**config.mk**
```make
export PLATFORM = asap7
export DESIGN_NAME = fetch_queue
export DESIGN_NICKNAME = d
export VERILOG_FILES = /design/src/rtl/fetch_queue.sv
export SDC_FILE = /design/constraint.sdc
export NUM_CORES = 1
export LEC_CHECK = 0
export BUFFER_PORTS_ARGS = -buffer_cell BUFx2_ASAP7_75t_R
export CORE_MARGIN = 3
export CORE_UTILIZATION = 35
export CORNER = TC
export CTS_BUF_LIST = BUFx16f_ASAP7_75t_R
export DETAILED_ROUTE_END_ITERATION = 10
export SYNTH_ARGS = -nofsm -noshare
export SYNTH_HDL_FRONTEND = slang
export SYNTH_SLANG_ARGS = --single-unit
```
**constraint.sdc**
```tcl
# times in ps, capacitances in fF
create_clock -name clk -period 640 [get_ports clk]
set_input_delay 64 -clock clk [delete_from_list [all_inputs] [get_ports clk]]
set_output_delay 64 -clock clk [all_outputs]
set_load 1 [all_outputs]
```
**src/rtl/fetch_queue.sv**
```systemverilog
// Instruction fetch unit: PC, 1-cycle-latency imem reads, DEPTH-entry prefetch FIFO with redirect flush.
// Optional perf counters (perfFetched/perfFlushed) enabled by defining FETCH_QUEUE_PERF_EN.
module fetch_queue #(
  parameter int unsigned        ADDR_W   = 32,
  parameter int unsigned        INSTR_W  = 32,
  parameter int unsigned        DEPTH    = 4,
  parameter logic [ADDR_W-1:0]  RESET_PC = '0,
  parameter logic [ADDR_W-1:0]  PC_STEP  = ADDR_W'(4)
) (
  input  logic               clk,
  input  logic               rst_n,
  input  logic               redirect,
  input  logic [ADDR_W-1:0]  redirectPc,
  output logic               imemRd,
  output logic [ADDR_W-1:0]  imemAddr,
  input  logic [INSTR_W-1:0] imemData,
  output logic               ifValid,
  output logic [INSTR_W-1:0] ifInstr,
  output logic [ADDR_W-1:0]  ifPc,
`ifdef FETCH_QUEUE_PERF_EN
  input  logic               ifReady,
  output logic [31:0]        perfFetched,
  output logic [31:0]        perfFlushed
`else
  input  logic               ifReady
`endif
);

  localparam int unsigned PTR_W = $clog2(DEPTH);
  localparam int unsigned CNT_W = $clog2(DEPTH + 1);

  logic [ADDR_W-1:0]  fetchPc;
  logic [INSTR_W-1:0] instrMem [DEPTH];
  logic [ADDR_W-1:0]  pcMem    [DEPTH];
  logic [PTR_W-1:0]   rdPtr, wrPtr;
  logic [CNT_W-1:0]   count;
  logic               inflight;
  logic [ADDR_W-1:0]  inflightPc;

  logic               pop, push;
  logic [CNT_W-1:0]   occ;

  // occ = slots that will be committed after this cycle's pop; a new read may only
  // issue if it is guaranteed a free slot when its response arrives next cycle.
  always_comb begin
    pop      = (count != '0) && ifReady;
    push     = inflight && !redirect;
    occ      = count + CNT_W'(inflight) - CNT_W'(pop);
    imemRd   = rst_n && !redirect && (occ < CNT_W'(DEPTH));
    imemAddr = fetchPc;
    ifValid  = (count != '0);
    ifInstr  = instrMem[rdPtr];
    ifPc     = pcMem[rdPtr];
  end

  always_ff @(posedge clk or negedge rst_n) begin
    if (!rst_n) begin
      fetchPc    <= RESET_PC;
      rdPtr      <= '0;
      wrPtr      <= '0;
      count      <= '0;
      inflight   <= 1'b0;
      inflightPc <= '0;
      for (int unsigned i = 0; i < DEPTH; i++) begin
        instrMem[i] <= '0;
        pcMem[i]    <= '0;
      end
    end else if (redirect) begin
      fetchPc  <= redirectPc;
      count    <= '0;
      rdPtr    <= wrPtr;
      inflight <= 1'b0;
    end else begin
      if (push) begin
        instrMem[wrPtr] <= imemData;
        pcMem[wrPtr]    <= inflightPc;
        wrPtr           <= wrPtr + PTR_W'(1);
      end
      if (pop) begin
        rdPtr <= rdPtr + PTR_W'(1);
      end
      count <= count + CNT_W'(push) - CNT_W'(pop);
      if (imemRd) begin
        inflight   <= 1'b1;
        inflightPc <= fetchPc;
        fetchPc    <= fetchPc + PC_STEP;
      end else begin
        inflight <= 1'b0;
      end
    end
  end

`ifdef FETCH_QUEUE_PERF_EN
  // On redirect, occ is exactly the queued entries (minus a same-cycle pop) plus the in-flight read.
  always_ff @(posedge clk or negedge rst_n) begin
    if (!rst_n) begin
      perfFetched <= '0;
      perfFlushed <= '0;
    end else begin
      if (push) begin
        perfFetched <= perfFetched + 32'd1;
      end
      if (redirect) begin
        perfFlushed <= perfFlushed + 32'(occ);
      end
    end
  end
`else
`endif

endmodule

```
==> results.toml <==
[run_status]
run_status = "finished, final reports clean"

[global_route]
grt_use_total = 0.06471
grt_overflow = 0
grt_busiest_layer = "M2"
grt_pass1_wl_mm = 8.778
grt_pass1_vias = 14940
grtUsagem2 = 0.1562
grt_max_degree = 137
use_m3 = 0.1232
grt_use_m4 = 0.02807

[clocking]
cts_tree = "built"
cts.sinks = 328
insertion_delay_ps = 81
clkTransAtPathRegs_ps = 16
cts-root-buf = "BUFx16f"
ctsHtreeMaxLevel = 1
cts_buffer_depth = 3
cts_buffers = 21

[final_layout]
drive_gt1_frac = 0.2852
post-route-cell-area_sq_um = 279.4
diodes = 0
final_util = 0.4090
fin_nets = 2153
area_delta_synth_final_pct = 14.65

[place]
dpl-instance-area_sq_um = 270.9
portBuffers = 165
place.gp.congestion = 0.5317
hpwl_mm = 3.814

[synthesis]
seq_area_frac_synth = 0.5103
synthCells = 1663
synth.distinct_cells = 39
synth_seq_cells = 328
ys_async_sr_fraction = 1.000
synth_ff_type = "DFFASRHQNx1"
syn_avg_cell_area_sq_um = 0.1465
synth_area_sq_um = 243.7
yosys_warnings = 1

[sta]
whs_ps = 4.116
tightest_slew_ps = 277.4
hold_viol_final = 0
rsz0062_at_grt = "false"
post-route-min-period_ps = 478.7
finalSetupViolCount = 0
relSlewSlack = 0.1332
setup_tns_ps = 0
fin_crit_sh = 0.7479
finClkSkew_ps = 11.67
fmax_mhz = 2089
slew_violations = 0

[die]
rows = 96
coreArea_sq_um = 683.0
die-area_sq_mm = 0.001049
start_util = 0.3567
ios = 166
fp.dieH_um = 32.39
die_w_um = 32.39

[power]
comb_power_share = 0.425
switching_share = 0.3536
p_leak_uw = 0.1872
p_switching_uw = 1010
p_int_uw = 1846
p_clk_frac = 0.163
ir_drop_mv = 4.307
p_per_area_mw_per_mm2 = 10230
p_seq_frac = 0.413

[worst_hold_path]
hold_class = "in -> async"

[detailed_routing]
drtIter0Drc = 384
wirelength_m2_mm = 2.325
dr.pass1.iters = 4
vias = 16530
wl_per_cell_um = 2.497
drt-total-wl_mm = 5.839
wl_m4_um = 706
wl_m3_mm = 2.675
drc_errors = 0
ant_nets = 0
via_per_inst = 7.069

[run]
drv_cap = 0

[critical_path]
critPathMaxFanout = 95
start_kind = "flop"
crit_type = "reg -> out"
endpoint_kind = "output pin"
critical_path_required_ps = 576
worstPathArrival_ps = 415
==> cell families after synthesis <==
kind of cell	share of synthesized area
AOI/OAI and AO/OA	0.2322
and+or+nand+nor	0.1856
DFF	0.5103
buffers and inverters	0.06097
xor gates and xnor gates	0.009933
adders and majority gates	0.0008377
other	0.0001795
==> per-layer routing <==
layer / vias up / part of all wire
M1: 6000 / -
M2: 9522 / 0.40
M3: 915 / 0.46
M4: 91 / 0.12
M5: 0 / 0.023
M6: 0 / 0
M7: - / 0
==> worst max-delay path: stages, from the launching register on <==
cell         delay (ps)
DFFASRHQNx1          69
BUFx10               41
BUFx24               47
NAND2x1              40
OA211x2              33
AO21x1               17
BUFx2                21
==> power groups by stage <==
stage          combinational (uW)  sequential (uW)  clock (uW)
2_1_floorplan                 950             1160           0
3_3_place_gp                 1210             1190           0
3_5_place_dp                 1220             1190           0
4_1_cts                      1230             1180         473
5_1_grt                      1290             1190         491
6_report                     1210             1180         465
==> through the flow <==
| step | setup WS, ps | total power, uW | std cells |
|---|---|---|---|
| CTS | 165.9 | 2879 | 2337 |
| floorplan | 312.1 | 2113 | 1990 |
| finish | 161.3 | 2857 | 2338 |
| global placement | 215.8 | 2399 | 2300 |
| detailed placement | 216.5 | 2414 | 2300 |
| global route | 158.8 | 2974 | 2338 |
==> final cells by class <==
type	instances	area (sq um)
tie	328	14.35
clock buffer	21	6.736
inverter	144	6.371
timing repair buffer	186	14.89
fill	3414	403.7
tap	241	7.028
sequential	328	124.3
multi-input combinational	1075	104.4
clock inverter	15	1.239
==> synth_stat cells (2+ instances only) <==
cell	instances	area (sq um)
DFFASRHQNx1	328	124.3
AO21x1	251	21.96
AND2x2	172	15.05
INVx1	143	6.255
NAND2x1	126	11.02
BUFx2	110	8.019
NOR2x1	109	9.535
AOI21x1	98	11.43
OA21x2	73	7.450
OA211x2	65	7.582
OR2x2	44	3.849
OAI21x1	35	4.082
AND3x1	17	1.487
OR3x1	16	1.400
OR4x1	14	1.429
XNOR2x2	13	2.085
AO221x1	11	1.604
AO32x1	8	0.9331
BUFx3	4	0.3499
OR5x1	4	0.4666
AO22x1	2	0.2624
NOR3x1	2	0.3208
OAI22x1	2	0.2916
==> cells in the final DEF, fill, tap and decap left out, types with 3 or more instances in the layout <==
master	n
DFFASRHQNx1	328
TIEHIx1	328
AO21x1	251
AND2x2	172
BUFx2	165
INVx1	142
NAND2x1	126
NOR2x1	109
AOI21x1	98
OA21x2	73
OA211x2	65
OR2x2	44
OAI21x1	35
BUFx16f	21
AND3x1	17
OR3x1	16
OR4x1	14
XNOR2x2	13
AO221x1	11
BUFx3	11
AO32x1	8
INVx2	8
BUFx6f	6
OR5x1	4
INVx4	3
INVx3	3
==> state kept, by name, summed over array words and instances (netlist names) <==
name / count
wrPtr: 2
inflight: 1
imemAddr: 32
pcMem: 128
instrMem: 128
count: 3
rdPtr: 2
inflightPc: 32
==> final timing paths <==
path	from	end	slack, ps	depth (start not counted)
worst max-delay path	rdPtr[0]$_DFFE_PN0P_	ifInstr[7]	161	6
worst min-delay path	rst_n	instrMem[9]$_DFFE_PN0P_	4	2
worst max register to register	count[0]$_DFF_PN0_	imemAddr[20]$_DFFE_PN0P_	253	6
worst min register to register	pcMem[69]$_DFFE_PN0P_	pcMem[69]$_DFFE_PN0P_	56	1
max in group asynchronous	rst_n	instrMem[70]$_DFFE_PN0P_	279	4
min in group clk	redirectPc[3]	imemAddr[3]$_DFFE_PN0P_	8	2
==> what timing repair did <==
item | in CTS | in global routing
hold buffers | 1 | 0
hold endpoints to repair | 11 | 0
resized for setup | 0 | 0
setup endpoints to repair | 0 | 0
setup buffers | 0 | 0
No activity file was read; power rests on OpenSTA's default activity.
